This run uses the IHP SG13G2 PDK with a modified .lib file. The gates' delay, capacitance and power values were changed, so the results differ from those of the original IHP SG13G2. The other PDK files (.lef, .gds, wire RC) are unchanged.

==> src/rtl/load_store_unit_pkg.sv <==
// Shared types and constants for the load/store unit.
// No logic of its own; helpers are purely combinational.
// Carries no flow control.
package load_store_unit_pkg;

  localparam int XLEN   = 32;
  localparam int REG_AW = 5;

  typedef enum logic [1:0] {
    LSU_IDLE    = 2'd0,
    LSU_REQ     = 2'd1,
    LSU_WAIT_RD = 2'd2
  } lsu_state_t;

  // RV32I width codes; loads and stores share 0..2
  localparam logic [2:0] F3_B  = 3'd0;
  localparam logic [2:0] F3_H  = 3'd1;
  localparam logic [2:0] F3_W  = 3'd2;
  localparam logic [2:0] F3_BU = 3'd4;
  localparam logic [2:0] F3_HU = 3'd5;

  localparam logic [1:0] FAULT_LD_MISALIGN = 2'd0;
  localparam logic [1:0] FAULT_ST_MISALIGN = 2'd1;
  localparam logic [1:0] FAULT_ILLEGAL     = 2'd2;

  // Operation latched at accept and held for the whole transaction
  typedef struct packed {
    logic              load;
    logic [2:0]        funct3;
    logic [XLEN-1:0]   addr;
    logic [XLEN-1:0]   wdata;
    logic [REG_AW-1:0] rd;
  } lsu_req_t;

  // Byte enables for an access of the given size at the given byte offset
  function automatic logic [3:0] store_be(input logic [1:0] size, input logic [1:0] off);
    case (size)
      2'd0:    return 4'b0001 << off;
      2'd1:    return 4'b0011 << off;
      default: return 4'b1111;
    endcase
  endfunction

  // Replicate store data across lanes so the RAM only needs byte enables
  function automatic logic [XLEN-1:0] store_data(input logic [1:0] size, input logic [XLEN-1:0] wdata);
    case (size)
      2'd0:    return {4{wdata[7:0]}};
      2'd1:    return {2{wdata[15:0]}};
      default: return wdata;
    endcase
  endfunction

endpackage

==> src/rtl/load_store_unit_load_align.sv <==
// Load data alignment: shifts the addressed lane down and extends it.
// Purely combinational, zero latency.
// No flow control.
module load_store_unit_load_align
  import load_store_unit_pkg::*;
(
  input  logic [XLEN-1:0] rdata,
  input  logic [2:0]      funct3,
  input  logic [1:0]      offset,
  output logic [XLEN-1:0] data
);

  logic [XLEN-1:0] shifted;

  assign shifted = rdata >> {offset, 3'b000};

  // Sign- or zero-extend the low byte/halfword; words pass through
  always_comb begin
    data = shifted;
    case (funct3)
      F3_B:    data = {{24{shifted[7]}}, shifted[7:0]};
      F3_H:    data = {{16{shifted[15]}}, shifted[15:0]};
      F3_BU:   data = {24'd0, shifted[7:0]};
      F3_HU:   data = {16'd0, shifted[15:0]};
      default: data = shifted;
    endcase
  end

endmodule

==> src/rtl/load_store_unit.sv <==
// Data-memory access stage: one load/store per transaction against a single-port RAM.
// Request the cycle after accept; load write-back the cycle after the read response.
// oReady is low from accept until the transaction completes; faults keep it high.
module load_store_unit
  import load_store_unit_pkg::*;
(
  input  logic              iClk,
  input  logic              iRst,
  input  logic              iValid,
  input  logic              iLoad,
  input  logic              iStore,
  input  logic [2:0]        iFunct3,
  input  logic [XLEN-1:0]   iAddr,
  input  logic [XLEN-1:0]   iWData,
  input  logic [REG_AW-1:0] iRd,
  output logic              oReady,
  output logic              oMemReq,
  output logic              oMemWe,
  output logic [XLEN-1:0]   oMemAddr,
  output logic [3:0]        oMemBe,
  output logic [XLEN-1:0]   oMemWData,
  input  logic              iMemGnt,
  input  logic              iMemRValid,
  input  logic [XLEN-1:0]   iMemRData,
  output logic              oRdValid,
  output logic [REG_AW-1:0] oRdAddr,
  output logic [XLEN-1:0]   oRdData,
  output logic              oFault,
  output logic [1:0]        oFaultCode
);

  lsu_state_t      state, state_nxt;
  lsu_req_t        req;
  logic            go;
  logic            capture;
  logic            fault_nxt;
  logic [1:0]      fault_code_nxt;
  logic            f3_legal;
  logic            misaligned;
  logic [XLEN-1:0] load_data;

  // Classify the incoming op: legal width code for its kind, natural alignment
  always_comb begin
    f3_legal = 1'b0;
    if (iLoad && !iStore) begin
      f3_legal = iFunct3 inside {F3_B, F3_H, F3_W, F3_BU, F3_HU};
    end else if (iStore && !iLoad) begin
      f3_legal = iFunct3 inside {F3_B, F3_H, F3_W};
    end
    misaligned = ((iFunct3[1:0] == 2'd1) && iAddr[0]) ||
                 ((iFunct3[1:0] == 2'd2) && (iAddr[1:0] != 2'b00));
  end

  // State register; reset aborts any transaction in flight
  always_ff @(posedge iClk) begin
    if (iRst) state <= LSU_IDLE;
    else      state <= state_nxt;
  end

  // Next-state, handshake and fault decode
  always_comb begin
    state_nxt      = state;
    oReady         = 1'b0;
    oMemReq        = 1'b0;
    go             = 1'b0;
    capture        = 1'b0;
    fault_nxt      = 1'b0;
    fault_code_nxt = 2'd0;
    case (state)
      LSU_IDLE: begin
        oReady = 1'b1;
        // Both kinds low is an accepted no-op; illegality outranks alignment
        if (iValid && (iLoad || iStore)) begin
          if (!f3_legal) begin
            fault_nxt      = 1'b1;
            fault_code_nxt = FAULT_ILLEGAL;
          end else if (misaligned) begin
            fault_nxt      = 1'b1;
            fault_code_nxt = iLoad ? FAULT_LD_MISALIGN : FAULT_ST_MISALIGN;
          end else begin
            go        = 1'b1;
            state_nxt = LSU_REQ;
          end
        end
      end
      LSU_REQ: begin
        oMemReq = 1'b1;
        if (iMemGnt) begin
          if (!req.load) begin
            state_nxt = LSU_IDLE;
          end else if (iMemRValid) begin
            capture   = 1'b1;
            state_nxt = LSU_IDLE;
          end else begin
            state_nxt = LSU_WAIT_RD;
          end
        end
      end
      LSU_WAIT_RD: begin
        if (iMemRValid) begin
          capture   = 1'b1;
          state_nxt = LSU_IDLE;
        end
      end
      default: state_nxt = LSU_IDLE;
    endcase
  end

  // Request fields come from the latched op so they stay stable until grant
  assign oMemWe    = oMemReq & ~req.load;
  assign oMemAddr  = oMemReq ? {req.addr[XLEN-1:2], 2'b00} : '0;
  assign oMemBe    = oMemReq ? store_be(req.funct3[1:0], req.addr[1:0]) : 4'b0000;
  assign oMemWData = oMemReq ? store_data(req.funct3[1:0], req.wdata) : '0;

  load_store_unit_load_align u_align (
    .rdata  (iMemRData),
    .funct3 (req.funct3),
    .offset (req.addr[1:0]),
    .data   (load_data)
  );

  // Latch the op at accept; register fault and write-back pulses
  always_ff @(posedge iClk) begin
    if (iRst) begin
      req        <= '0;
      oFault     <= 1'b0;
      oFaultCode <= 2'd0;
      oRdValid   <= 1'b0;
      oRdAddr    <= '0;
      oRdData    <= '0;
    end else begin
      oFault     <= fault_nxt;
      oFaultCode <= fault_code_nxt;
      // x0 is hardwired: the read still happens but nothing is written back
      oRdValid   <= capture && (req.rd != '0);
      if (go) begin
        req <= '{load: iLoad, funct3: iFunct3, addr: iAddr, wdata: iWData, rd: iRd};
      end
      if (capture) begin
        oRdAddr <= req.rd;
        oRdData <= load_data;
      end
    end
  end

endmodule

==> config.mk <==
export PLATFORM = ihp-sg13g2
export DESIGN_NAME = load_store_unit
export DESIGN_NICKNAME = d
export VERILOG_FILES = /design/src/rtl/load_store_unit_pkg.sv /design/src/rtl/load_store_unit_load_align.sv /design/src/rtl/load_store_unit.sv
export SDC_FILE = /design/constraint.sdc
export NUM_CORES = 1
export LEC_CHECK = 0
export BUFFER_PORTS_ARGS = -buffer_cell sg13g2_buf_2
export CELL_PAD_IN_SITES_DETAIL_PLACEMENT = 1
export CELL_PAD_IN_SITES_GLOBAL_PLACEMENT = 2
export CORE_MARGIN = 17
export CORE_UTILIZATION = 35
export CTS_CLUSTER_DIAMETER = 100
export DETAILED_ROUTE_END_ITERATION = 16
export GPL_ROUTABILITY_DRIVEN = 0
export HOLD_SLACK_MARGIN = 0.05
export LIB_FILES = /design/modified/sg13g2_stdcell_typ_1p20V_25C.lib
export PLACE_DENSITY = 0.89
export SLEW_MARGIN = 0
export SYNTH_ARGS = -nofsm -noshare
export SYNTH_HDL_FRONTEND = slang
export SYNTH_SLANG_ARGS = --single-unit
==> constraint.sdc <==
create_clock -name iClk -period 2.2 [get_ports iClk]
set_input_delay 0.11 -clock iClk [delete_from_list [all_inputs] [get_ports iClk]]
set_output_delay 0.11 -clock iClk [all_outputs]
set_load 0.05 [all_outputs]
==> ihp-sg13g2_excerpts/config.mk <==
# Some lines of ihp-sg13g2/config.mk
# A value set with ?= is a default, which the design's own settings replace.
export DONT_USE_CELLS += \
sg13g2_lgcp_1 \
sg13g2_sighold \
sg13g2_slgcp_1 \
sg13g2_dfrbp_2
export MIN_ROUTING_LAYER    ?= Metal2
export MAX_ROUTING_LAYER    ?= Metal5
==> ihp-sg13g2_excerpts/tech.lef <==
# Some lines of ihp-sg13g2/lef/sg13g2_tech.lef
LAYER Metal1
  TYPE ROUTING ;
  DIRECTION HORIZONTAL ;
  PITCH 0.42 ;
  WIDTH 0.16 ;
END Metal1
LAYER Metal2
  TYPE ROUTING ;
  DIRECTION VERTICAL ;
  PITCH 0.48 ;
  WIDTH 0.20 ;
END Metal2
LAYER Metal3
  TYPE ROUTING ;
  DIRECTION HORIZONTAL ;
  PITCH 0.42 ;
  WIDTH 0.20 ;
END Metal3
LAYER Metal4
  TYPE ROUTING ;
  DIRECTION VERTICAL ;
  PITCH 0.48 ;
  WIDTH 0.20 ;
END Metal4
LAYER Metal5
  TYPE ROUTING ;
  DIRECTION HORIZONTAL ;
  PITCH 0.42 ;
  WIDTH 0.20 ;
END Metal5
# Some lines of ihp-sg13g2/lef/sg13g2_stdcell.lef
SITE CoreSite
  CLASS CORE ;
  SIZE 0.48 BY 3.78 ;
END CoreSite
==> ihp-sg13g2_excerpts/setRC.tcl <==
# Some lines of ihp-sg13g2/setRC.tcl
# kohm/um and pF/um, for estimates until the routed wires are extracted.
set_layer_rc -layer Metal2 -resistance 2.53519E-03 -capacitance 1.69121E-04
set_layer_rc -layer Metal3 -resistance 1.54329E-03 -capacitance 1.82832E-04
set_layer_rc -layer Metal4 -resistance 6.31424E-04 -capacitance 1.66454E-04
set_layer_rc -layer Metal5 -resistance 6.84051E-04 -capacitance 8.57431E-05
set_wire_rc -signal -resistance 2.07259E-03 -capacitance 1.73072E-04
set_wire_rc -clock -resistance 2.48603E-03 -capacitance 1.44812E-04
==> ihp-sg13g2_excerpts/modified/cells.lib <==
/* modified .lib (not the original values) */
/* An excerpt, not the whole library; the values are the modified ones that the flow read. It holds,
   for a selection of cell families, the type with the most instances after synthesis. Some cells of
   the worst setup path after synthesis are included. Delay tables are given for some arcs of that
   path, cut to the rows and columns near its slews and loads. Where several tables fit an arc's
   edges, the slowest sets its delay; tables that set no delay on this path are left out. Further
   tables are examples, with their first few index points only. Other cells, attributes and tables
   are omitted. */
/* /design/modified/sg13g2_stdcell_typ_1p20V_25C.lib (modified) */
library (sg13g2_stdcell_typ_1p20V_25C) {
  delay_model : table_lookup;
  capacitive_load_unit (1,pf);
  leakage_power_unit : "1pW";
  time_unit : "1ns";
  voltage_unit : "1V";
  nom_voltage : 1.2;
  power_lut_template (POWER_7x7ds1) {
    variable_1 : input_transition_time;
    variable_2 : total_output_net_capacitance;
  }
  lu_table_template (TIMING_DELAY_7x7ds1) {
    variable_1 : input_net_transition;
    variable_2 : total_output_net_capacitance;
  }
  power_lut_template (passive_POWER_7x1ds1) {
    variable_1 : input_transition_time;
  }
  cell (sg13g2_a21oi_1) {
    area : 9.072;
    cell_leakage_power : 72.1205;
    pin (Y) {
      direction : "output";
      function : "!((A1*A2)+B1)";
      max_capacitance : 0.3;
      timing () {
        related_pin : "A1";
        timing_sense : negative_unate;
        timing_type : combinational;
        cell_rise (TIMING_DELAY_7x7ds1) {
          index_1 ("0.0186, 0.0966");
          index_2 ("0.001, 0.0234, 0.039");
          values ( \
            "0.0572304, 0.218018, 0.327858", \
            "0.0886303, 0.257618, 0.367975" \
          );
        }
      }
    }
    pin (A1) {
      direction : "input";
      capacitance : 0.00364684;
    }
    pin (A2) {
      direction : "input";
      capacitance : 0.00368988;
    }
    pin (B1) {
      direction : "input";
      capacitance : 0.00348273;
    }
  }
  cell (sg13g2_and2_1) {
    area : 9.072;
    cell_leakage_power : 85.3182;
    pin (X) {
      direction : "output";
      function : "(A*B)";
      max_capacitance : 0.3;
    }
    pin (A) {
      direction : "input";
      capacitance : 0.00310192;
    }
    pin (B) {
      direction : "input";
      capacitance : 0.00309407;
    }
  }
  cell (sg13g2_and3_2) {
    area : 12.7008;
    pin (X) {
      direction : "output";
      function : "(A*B*C)";
      max_capacitance : 0.6;
      timing () {
        related_pin : "B";
        timing_sense : positive_unate;
        timing_type : combinational;
        cell_rise (TIMING_DELAY_7x7ds1) {
          index_1 ("0.174, 0.3294, 0.6408");
          index_2 ("0.001, 0.0468, 0.078");
          values ( \
            "0.305114, 0.459507, 0.537118", \
            "0.374005, 0.534436, 0.612588", \
            "0.476522, 0.648892, 0.72847" \
          );
        }
      }
    }
    pin (A) {
      direction : "input";
      capacitance : 0.00311644;
    }
    pin (B) {
      direction : "input";
      capacitance : 0.00307923;
    }
    pin (C) {
      direction : "input";
      capacitance : 0.00308396;
    }
  }
  cell (sg13g2_buf_1) {
    area : 7.2576;
    cell_leakage_power : 84.9441;
    pin (X) {
      direction : "output";
      function : "A";
      max_capacitance : 0.3;
    }
    pin (A) {
      direction : "input";
      capacitance : 0.00205968;
    }
  }
  cell (sg13g2_buf_16) {
    area : 45.36;
    pin (X) {
      direction : "output";
      function : "A";
      max_capacitance : 4.8;
      timing () {
        related_pin : "A";
        timing_sense : positive_unate;
        timing_type : combinational;
        cell_rise (TIMING_DELAY_7x7ds1) {
          index_1 ("0.0186, 0.0966, 0.174, 0.3294");
          index_2 ("0.001, 0.3744");
          values ( \
            "0.103544, 0.240393", \
            "0.173179, 0.312236", \
            "0.218348, 0.361135", \
            "0.284034, 0.434696" \
          );
        }
      }
    }
    pin (A) {
      direction : "input";
      capacitance : 0.0155154;
    }
  }
  cell (sg13g2_dfrbpq_1) {
    area : 48.9888;
    cell_leakage_power : 367.572;
    pin (Q) {
      direction : "output";
      function : "IQ";
      max_capacitance : 0.3;
      timing () {
        related_pin : "CLK";
        timing_sense : non_unate;
        timing_type : rising_edge;
        cell_fall (TIMING_DELAY_7x7ds1) {
          index_1 ("0.0186, 0.0966");
          index_2 ("0.001, 0.0234");
          values ( \
            "0.263827, 0.357592", \
            "0.328139, 0.422119" \
          );
        }
      }
    }
    pin (CLK) {
      direction : "input";
      capacitance : 0.00310204;
      internal_power () {
        rise_power (passive_POWER_7x1ds1) {
          index_1 ("0.0186, 0.0966, 0.174");
          values ( \
            "0.00651761, 0.00628969, 0.00630527" \
          );
        }
      }
    }
    pin (D) {
      direction : "input";
      capacitance : 0.00158997;
    }
    pin (RESET_B) {
      direction : "input";
      capacitance : 0.00569706;
    }
    ff (IQ,IQN) {
      clear : "RESET_B'";
      clocked_on : "CLK";
      next_state : "D";
    }
  }
  cell (sg13g2_inv_1) {
    area : 5.4432;
    cell_leakage_power : 29.6115;
    pin (Y) {
      direction : "output";
      function : "!(A)";
      max_capacitance : 0.3;
      timing () {
        related_pin : "A";
        timing_sense : negative_unate;
        timing_type : combinational;
        cell_rise (TIMING_DELAY_7x7ds1) {
          index_1 ("0.0186, 0.0966");
          index_2 ("0.001, 0.0234, 0.039");
          values ( \
            "0.0294075, 0.121403, 0.183236", \
            "0.0569618, 0.182152, 0.246449" \
          );
        }
      }
    }
    pin (A) {
      direction : "input";
      capacitance : 0.00252336;
    }
  }
  cell (sg13g2_mux2_1) {
    area : 18.144;
    cell_leakage_power : 128.096;
    pin (X) {
      direction : "output";
      function : "(!S*A0)+(S*A1)";
      max_capacitance : 0.3;
      timing () {
        related_pin : "S";
        timing_sense : negative_unate;
        timing_type : combinational;
        when : "(A0 * !A1)";
        cell_fall (TIMING_DELAY_7x7ds1) {
          index_1 ("0.0186, 0.0966");
          index_2 ("0.001, 0.0234, 0.039");
          values ( \
            "0.181575, 0.268136, 0.315462", \
            "0.22531, 0.311776, 0.359262" \
          );
        }
      }
      internal_power () {
        related_pin : "S";
        rise_power (POWER_7x7ds1) {
          index_1 ("0.0186, 0.0966, 0.174");
          index_2 ("0.001, 0.0234, 0.039");
          values ( \
            "0.00471992, 0.00491783, 0.00493213", \
            "0.00467242, 0.0048603, 0.00489067", \
            "0.0046562, 0.00480726, 0.00483929" \
          );
        }
      }
    }
    pin (A0) {
      direction : "input";
      capacitance : 0.00230786;
    }
    pin (A1) {
      direction : "input";
      capacitance : 0.00239423;
    }
    pin (S) {
      direction : "input";
      capacitance : 0.00419176;
    }
  }
  cell (sg13g2_nand2_1) {
    area : 7.2576;
    cell_leakage_power : 69.8712;
    pin (Y) {
      direction : "output";
      function : "!(A*B)";
      max_capacitance : 0.3;
      timing () {
        related_pin : "A";
        timing_sense : negative_unate;
        timing_type : combinational;
        cell_rise (TIMING_DELAY_7x7ds1) {
          index_1 ("0.0186, 0.0966, 0.174");
          index_2 ("0.001, 0.0234, 0.039");
          values ( \
            "0.0347585, 0.132896, 0.199047", \
            "0.0668696, 0.198155, 0.266665", \
            "0.0828943, 0.249861, 0.326554" \
          );
        }
      }
    }
    pin (A) {
      direction : "input";
      capacitance : 0.00265506;
    }
    pin (B) {
      direction : "input";
      capacitance : 0.00273987;
    }
  }
  cell (sg13g2_nor2_2) {
    area : 10.8864;
    pin (Y) {
      direction : "output";
      function : "!(A+B)";
      max_capacitance : 0.3;
      timing () {
        related_pin : "A";
        timing_sense : negative_unate;
        timing_type : combinational;
        cell_rise (TIMING_DELAY_7x7ds1) {
          index_1 ("0.0186, 0.0966, 0.174");
          index_2 ("0.039, 0.0648, 0.108");
          values ( \
            "0.245527, 0.36651, 0.568725", \
            "0.296543, 0.418211, 0.621055", \
            "0.339512, 0.463602, 0.666973" \
          );
        }
      }
    }
    pin (A) {
      direction : "input";
      capacitance : 0.00649972;
    }
    pin (B) {
      direction : "input";
      capacitance : 0.00627684;
    }
  }
  cell (sg13g2_nor2b_1) {
    area : 9.072;
    cell_leakage_power : 100.299;
    pin (Y) {
      direction : "output";
      function : "!(A+!B_N)";
      max_capacitance : 0.3;
      internal_power () {
        related_pin : "B_N";
        rise_power (POWER_7x7ds1) {
          index_1 ("0.0186, 0.0966, 0.174");
          index_2 ("0.001, 0.0234");
          values ( \
            "0.00327438, 0.0033999", \
            "0.00319961, 0.00336028", \
            "0.00317459, 0.00332216" \
          );
        }
      }
    }
    pin (A) {
      direction : "input";
      capacitance : 0.0032743;
    }
    pin (B_N) {
      direction : "input";
      capacitance : 0.00253784;
    }
  }
  cell (sg13g2_o21ai_1) {
    area : 9.072;
    cell_leakage_power : 65.8528;
    pin (Y) {
      direction : "output";
      function : "!((A1+A2)*B1)";
      max_capacitance : 0.3;
      timing () {
        related_pin : "A1";
        timing_sense : negative_unate;
        timing_type : combinational;
        cell_rise (TIMING_DELAY_7x7ds1) {
          index_1 ("0.0186, 0.0966");
          index_2 ("0.001, 0.0234, 0.039");
          values ( \
            "0.0975886, 0.326495, 0.483237", \
            "0.139209, 0.373807, 0.530961" \
          );
        }
      }
    }
    pin (A1) {
      direction : "input";
      capacitance : 0.00276467;
    }
    pin (A2) {
      direction : "input";
      capacitance : 0.00273929;
    }
    pin (B1) {
      direction : "input";
      capacitance : 0.0026319;
    }
  }
  cell (sg13g2_or2_1) {
    area : 9.072;
    cell_leakage_power : 51.7028;
    pin (X) {
      direction : "output";
      function : "(A+B)";
      max_capacitance : 0.3;
      timing () {
        related_pin : "A";
        timing_sense : positive_unate;
        timing_type : combinational;
        cell_rise (TIMING_DELAY_7x7ds1) {
          index_1 ("0.0186, 0.0966");
          index_2 ("0.001, 0.0234");
          values ( \
            "0.0766587, 0.166384", \
            "0.127201, 0.217638" \
          );
        }
      }
    }
    pin (A) {
      direction : "input";
      capacitance : 0.00306125;
    }
    pin (B) {
      direction : "input";
      capacitance : 0.00284843;
    }
  }
  cell (sg13g2_tiehi) {
    area : 7.2576;
    cell_leakage_power : 28.4524;
    pin (L_HI) {
      direction : "output";
      function : "1";
    }
  }
}
# results with the modified .lib
== Word-level counts from Yosys, hierarchy flattened ==
Cells that the tools add are included.

* Bitwise logic cells: 6
* Reductions and logical operators: 21
* Mux-type cells: 31
* Shifts and indexed selects: 3
* Equality and inequality tests: 17

{| class="wikitable"
|+ Operator list
! operator !! number
|-
| $pmux 32 s4 || 1
|-
| $mux 32 || 2
|-
| $pmux 32 s2 || 1
|-
| $shr 32x5->32 || 1
|-
| $mux 2 || 8
|-
| $mux 1 || 15
|-
| $eq 3x3->1 const B || 4
|-
| $ne 2x2->1 const B || 5
|-
| $reduce_bool 5->1 || 2
|-
| $pmux 4 s2 || 1
|-
| $eq 2x1->1 const B || 3
|-
| $eq 3x1->1 const B || 2
|-
| $logic_and 1x1->1 || 6
|-
| $logic_not 3->1 || 2
|-
| $pmux 2 s3 || 1
|-
| $not 1->1 || 5
|-
| $reduce_and 5->1 || 1
|-
| $reduce_or 5->1 || 1
|-
| $eq 2x2->1 const B || 2
|-
| $logic_not 2->1 || 2
|-
| $mux 4 || 1
|-
| $shl 1x2->4 const A || 1
|-
| $shl 2x2->4 const A || 1
|-
| $eq 3x2->1 const B || 1
|-
| 7 further kinds || 9
|}

* Output and inout bits: 112
* Bits of input ports: 111
* Logic and storage cells: 90
* Flip-flop bits (word level): 116

== Longest topological paths before layout ==
* Depth after elaboration: 7
* Mapped depth: 9
* Gate-level depth less buffers: 5

== By module ==
From an unflattened synthesis, not the netlist that was laid out.

* Cell total of the unflattened synthesis: 806
* Area, all modules: 13114.4 µm²

{| class="wikitable"
|+ Modules (own cells, without submodules)
! module !! instances !! cells each !! area each (µm²) !! seq. area each (µm²)
|-
| load_store_unit || 1 || 678 || 11868.0 || 5682.7
|-
| load_store_unit_load_align || 1 || 128 || 1246.5 || 0.0
|}

== Worst setup path before layout ==
Ideal clock, no wire load.

* Path type: register to register
* From: register state[0]
* To: register req[71] (netlist name)
* Path buffers: 2
* Required time: 1984 ps
* Cell stages (with the launch flop): 7
* Setup time: 216 ps
* Slack: -75 ps
* Clock period less this slack: 2275 ps
* Arrival time: 2059 ps
* Cell sequence: dfrbpq_1 -> nor2_2 -> and3_2 -> and4_2 -> buf_16 -> buf_16 -> mux2_1

* Word-level cells in the longest chain between the ends: 2

{| class="wikitable"
|+ Ends and longest elaborated chain
! element !! RTL line !! text
|-
| from (decl) || load_store_unit.sv:32 || <nowiki>lsu_state_t state, state_nxt;</nowiki>
|-
| from (signal assigned) || load_store_unit.sv:57 || <nowiki>else state <= state_nxt;</nowiki>
|-
| $logic_not 2->1 || load_store_unit.sv:69 || <nowiki>case (state)</nowiki>
|-
| $mux 1 || load_store_unit.sv:69 ||
|-
| to (signal assigned) || load_store_unit.sv:137 || <nowiki>req <= '{load: iLoad, funct3: iFunct3, addr: iAddr, wdata: iWData, rd: iRd};</nowiki>
|-
| to (decl) || load_store_unit.sv:33 || <nowiki>lsu_req_t req;</nowiki>
|}

No other way between the ends.
A chain may end at the register's enable or synchronous reset.

== Final worst setup path ==
* From: register state[1]
* To: register req[21] (netlist name)

The elaborated chain is that of the path after synthesis.

== The excerpt's cells in the synthesized netlist ==
{| class="wikitable"
|+ Cells by type
! cell type !! number !! total area (µm²)
|-
| nor2b_1 || 147 || 1333.6
|-
| dfrbpq_1 || 116 || 5682.7
|-
| mux2_1 || 93 || 1687.4
|-
| nand2_1 || 59 || 428.2
|-
| a21oi_1 || 50 || 453.6
|-
| and2_1 || 39 || 353.8
|-
| buf_1 || 39 || 283.0
|-
| inv_1 || 38 || 206.8
|-
| o21ai_1 || 19 || 172.4
|-
| buf_16 || 8 || 362.9
|-
| or2_1 || 8 || 72.6
|-
| nor2_2 || 2 || 21.8
|-
| and3_2 || 1 || 12.7
|-
| tiehi || 1 || 7.3
|-
| types not in the excerpt (20) || 145 || 1835.9
|-
| total || 765 || 12914.6
|}

== Slew, load and delay along the worst setup path after synthesis ==
Ideal clock, no wire load.

* Path type: register to register
* Clock arrival at the launching flip-flop: 0.0000 ns

{| class="wikitable"
|+ Arcs
! cell type !! pins !! edge in and out !! slew at the input (ns) !! fanout !! output load (pF) !! cell delay (ns)
|-
| dfrbpq_1 || CLK -> Q || rise -> fall || 0.0000 || 3 || 0.0124 || 0.2963
|-
| nor2_2 || A -> Y || fall -> rise || 0.0808 || 2 || 0.0531 || 0.3528
|-
| and3_2 || B -> X || rise -> rise || 0.3796 || 3 || 0.0089 || 0.4185
|-
| and4_2 || C -> X || rise -> rise || 0.0914 || 1 || 0.0158 || 0.3795
|-
| buf_16 || A -> X || rise -> rise || 0.1142 || 10 || 0.1231 || 0.2292
|-
| buf_16 || A -> X || rise -> rise || 0.0882 || 10 || 0.0423 || 0.1810
|-
| mux2_1 || S -> X || rise -> fall || 0.0510 || 1 || 0.0016 || 0.2021
|}

* Arrival time: 2.0593 ns
* Required time: 1.9844 ns
* Slack: -0.0748 ns

# results with the modified .lib
==> metrics.csv <==
stage,metric,value,unit
setup_path,slowest_stage,dfrbpq_2,
drt,wirelength,43.3,mm
timing,min_period_over_period,112,%
timing,setup_viol,132,
yosys,syn-cell-area,12900,um2
timing,period_needed,2.45,ns
cts,clk_path_buf_depth,3,
timing,drv_fanout,1,
flow_run,maxCapViolations,0,
global_route,grt_pass1_vias,7831,
floorplanning,rows,50,
layout,final_nets,1449,
timing,finalHoldViolCount,0,
timing,slew_headroom,77.7,%
place,placed_cells,1141,
layout,multiInputGateArea,6150,um2
setup_path,critPathMaxStageDelay,0.34,ns
cts,clock_sinks,116,
setup_path,worstPathCellList,buf_1 -> buf_8 -> nor2_2 -> and3_2 -> and4_2 -> buf_1 -> buf_8 -> buf_16 -> mux2_1,
drt,post_drt_wl_per_cell,32.1,um
cts,clkSlewWorstSetupHoldPaths,0.06,ns
cts,cts_tree,done,
yosys,synth.mux.area_fraction,15.4,%
drt,via_per_inst,5.46,
setup_path,crit_type,reg -> reg,
timing,fin_skew,0.0144,ns
layout,area_delta_synth_final,70.1,%
timing,slew_viol_final,0,
timing,fin_ws,-0.253,ns
floorplanning,nWellTaps,0,
global_route,grt_pass1_wl,61.4,mm
setup_path,r2r_setup_slack,-0.25,ns
cts,cts-root-buf,buf_8,
floorplanning,pin_count,223,
yosys,synth_simple_gate_area_share,22.6,%
setup_path,crit_family,buffers and inverters,
timing,worst_pin_slew,0.560,ns
floorplanning,start_util,35.7,%
global_route,track_usage,10.7,%
global_route,grt_max_degree,17,
status,status,"finished, violations left",
drt,ant_nets,0,
place,place_worst_setup_slack,-0.120,ns
yosys,synth_warnings,1,
drt,drt_pass1_iterations,4,
drt,drtIter0Drc,444,
power,power,5.40,mW
yosys,synth_ff_type,dfrbpq_1,
layout,fillers,2250,
drt,vias,7361,
setup_path,critPathMaxFanout,8,
global_route,antenna_found_initial,0,
yosys,synthXorXnorAreaFrac,0,%
floorplanning,die_w,226,um
layout,antennaDiodeCount,0,
floorplanning,core-area,36200,um2
yosys,synthCells,765,
yosys,synth.avg_cell_area,16.9,um2
cts,cts_buffers,49,
worst_hold_path,min_path_type,in -> reg,
layout,drive_gt1_share,30.3,%
power,p_leak,582,nW
setup_path,worst_setup_path_end_kind,flip-flop,
timing,rsz0062_at_grt,true,
setup_path,crit_buf_inv,5,
cts,htree_levels,5,
drt,drc,0,
power,power_density,246,nW/um2
setup_path,cp.required,2.74,ns
layout,instances_no_fill,1348,
layout,final_common_cell,buf_2,
layout,register_area,5690,um2
floorplanning,dieArea,51100,um2
place,portBuffers,220,
status,violations,"fanout limit, setup timing",
place,dp_hpwl,26.9,mm
power,peakVddDrop,0.00528,V
cts,worstSkewPairLatency,0.74,ns
layout,mostFrequentLayoutCells,"buf_2, nor2b_1, buf_8",
yosys,synth_compound_area_share,8.23,%
global_route,overflow,0,
layout,final_core_util,60.7,%
yosys,synth_comb_area_leader,simple AND/OR/NAND/NOR gates,
yosys,post_synth_num_cell_types,34,
yosys,ys_ff_latch,116,
yosys,seq_area_frac_synth,44.0,%
setup_path,arrival,2.99,ns
setup_path,critPathLaunchType,flip-flop,
floorplanning,die_h,226,um
timing,fmaxAchievable,0.408,GHz
## kinds of logic (layout without fill, tap and decap cells)
kind of cell / after synthesis / count (layout)
other cells: 2 / 118
compound gates: 101 / 101
buf+inv: 114 / 581
simple gates: 331 / 331
flops: 116 / 116
mux: 101 / 101
## synthesized netlist by cell type (2+ instances only)
master / n / area (um2)
nor2b_1: 147 / 1330
dfrbpq_1: 116 / 5680
mux2_1: 93 / 1690
nand2_1: 59 / 428
a21oi_1: 50 / 454
and2_1: 39 / 354
buf_1: 39 / 283
inv_1: 38 / 207
nor3_1: 29 / 263
a221oi_1: 24 / 348
o21ai_1: 19 / 172
buf_2: 16 / 145
nand2b_1: 14 / 127
nand3_1: 14 / 127
nor2_1: 9 / 65.3
buf_16: 8 / 363
mux4_1: 8 / 305
or2_1: 8 / 72.6
a22oi_1: 7 / 75.9
buf_4: 6 / 87.1
buf_8: 6 / 142
and3_1: 2 / 25.4
nor2_2: 2 / 21.8
nor4_1: 2 / 21.8
## through the flow
| step | setup TNS, ns | hold slack [ns] | instance area (um2) |
|---|---|---|---|
| 3_5_place_dp | -1.33 | 0.457 | 15900 |
| 4_1_cts | -26.34 | 0.108 | 21300 |
| 2_1_floorplan | -2.03 | 0.220 | 13800 |
| 6_report | -22.45 | 0.177 | 22000 |
| 3_3_place_gp | -0.0781 | 0.462 | 15900 |
| 5_1_grt | -37.92 | 0.181 | 22000 |
## cell type report
class / instances / share of cell area (%)
repair buffers: 481 / 33.5
multi-input cells: 533 / 28.0
inverters: 39 / 1.07
tie cells: 118 / 3.90
clock buffers: 61 / 7.64
flip-flops and latches: 116 / 25.9
## sequential cells by signal (all words and copies together), names as in the netlist
name,flops
oFault,1
oRdAddr,5
oFaultCode,2
state,2
oRdValid,1
oRdData,32
req,73
## worst register-to-register path, delay by kind of cell, from the launching register on
kind                   cells  stage delay (ns)
DFF                        1             0.34
and+or+nand+nor            3             0.75
buffers and inverters      5             0.94
muxes                      1             0.23
## what timing repair did
action                                 4_1_cts  5_1_grt
pin swaps                                   14        8
hold buffers                               109        0
setup endpoints to repair                  106      180
gates resized for setup                    247       65
setup buffers                               16       26
endpoints found under the hold margin      111        0
## worst paths after layout
check | from | end | cells past startpoint
worst max-delay path | state[1]$_SDFFE_PP0P_ | req[21]$_SDFFE_PP0P_ | 9
worst min-delay path | iStore | oFaultCode[1]$_SDFF_PP0_ | 5
worst max register to register | state[1]$_SDFFE_PP0P_ | req[21]$_SDFFE_PP0P_ | 9
worst min register to register | oRdAddr[1]$_SDFFE_PP0P_ | oRdAddr[1]$_SDFFE_PP0P_ | 2
## report_power, final
| group | switching, mW | total, mW | internal [mW] |
|---|---|---|---|
| sequential | 0.0194 | 1.72 | 1.70 |
| combinational | 0.255 | 0.561 | 0.306 |
| clock | 0.919 | 3.12 | 2.20 |
## per-layer routing
metal   share of wire, %  global-route usage, %  vias to the layer above  wire [um]
Metal5                 0                      0                        -          0
Metal4               4.0                  0.505                        0       1750
Metal3                39                   15.1                      159      16800
Metal2                57                   28.7                     3488      24800
Metal1                 -                      -                     3714          -
No activity file was read; power rests on OpenSTA's default activity.
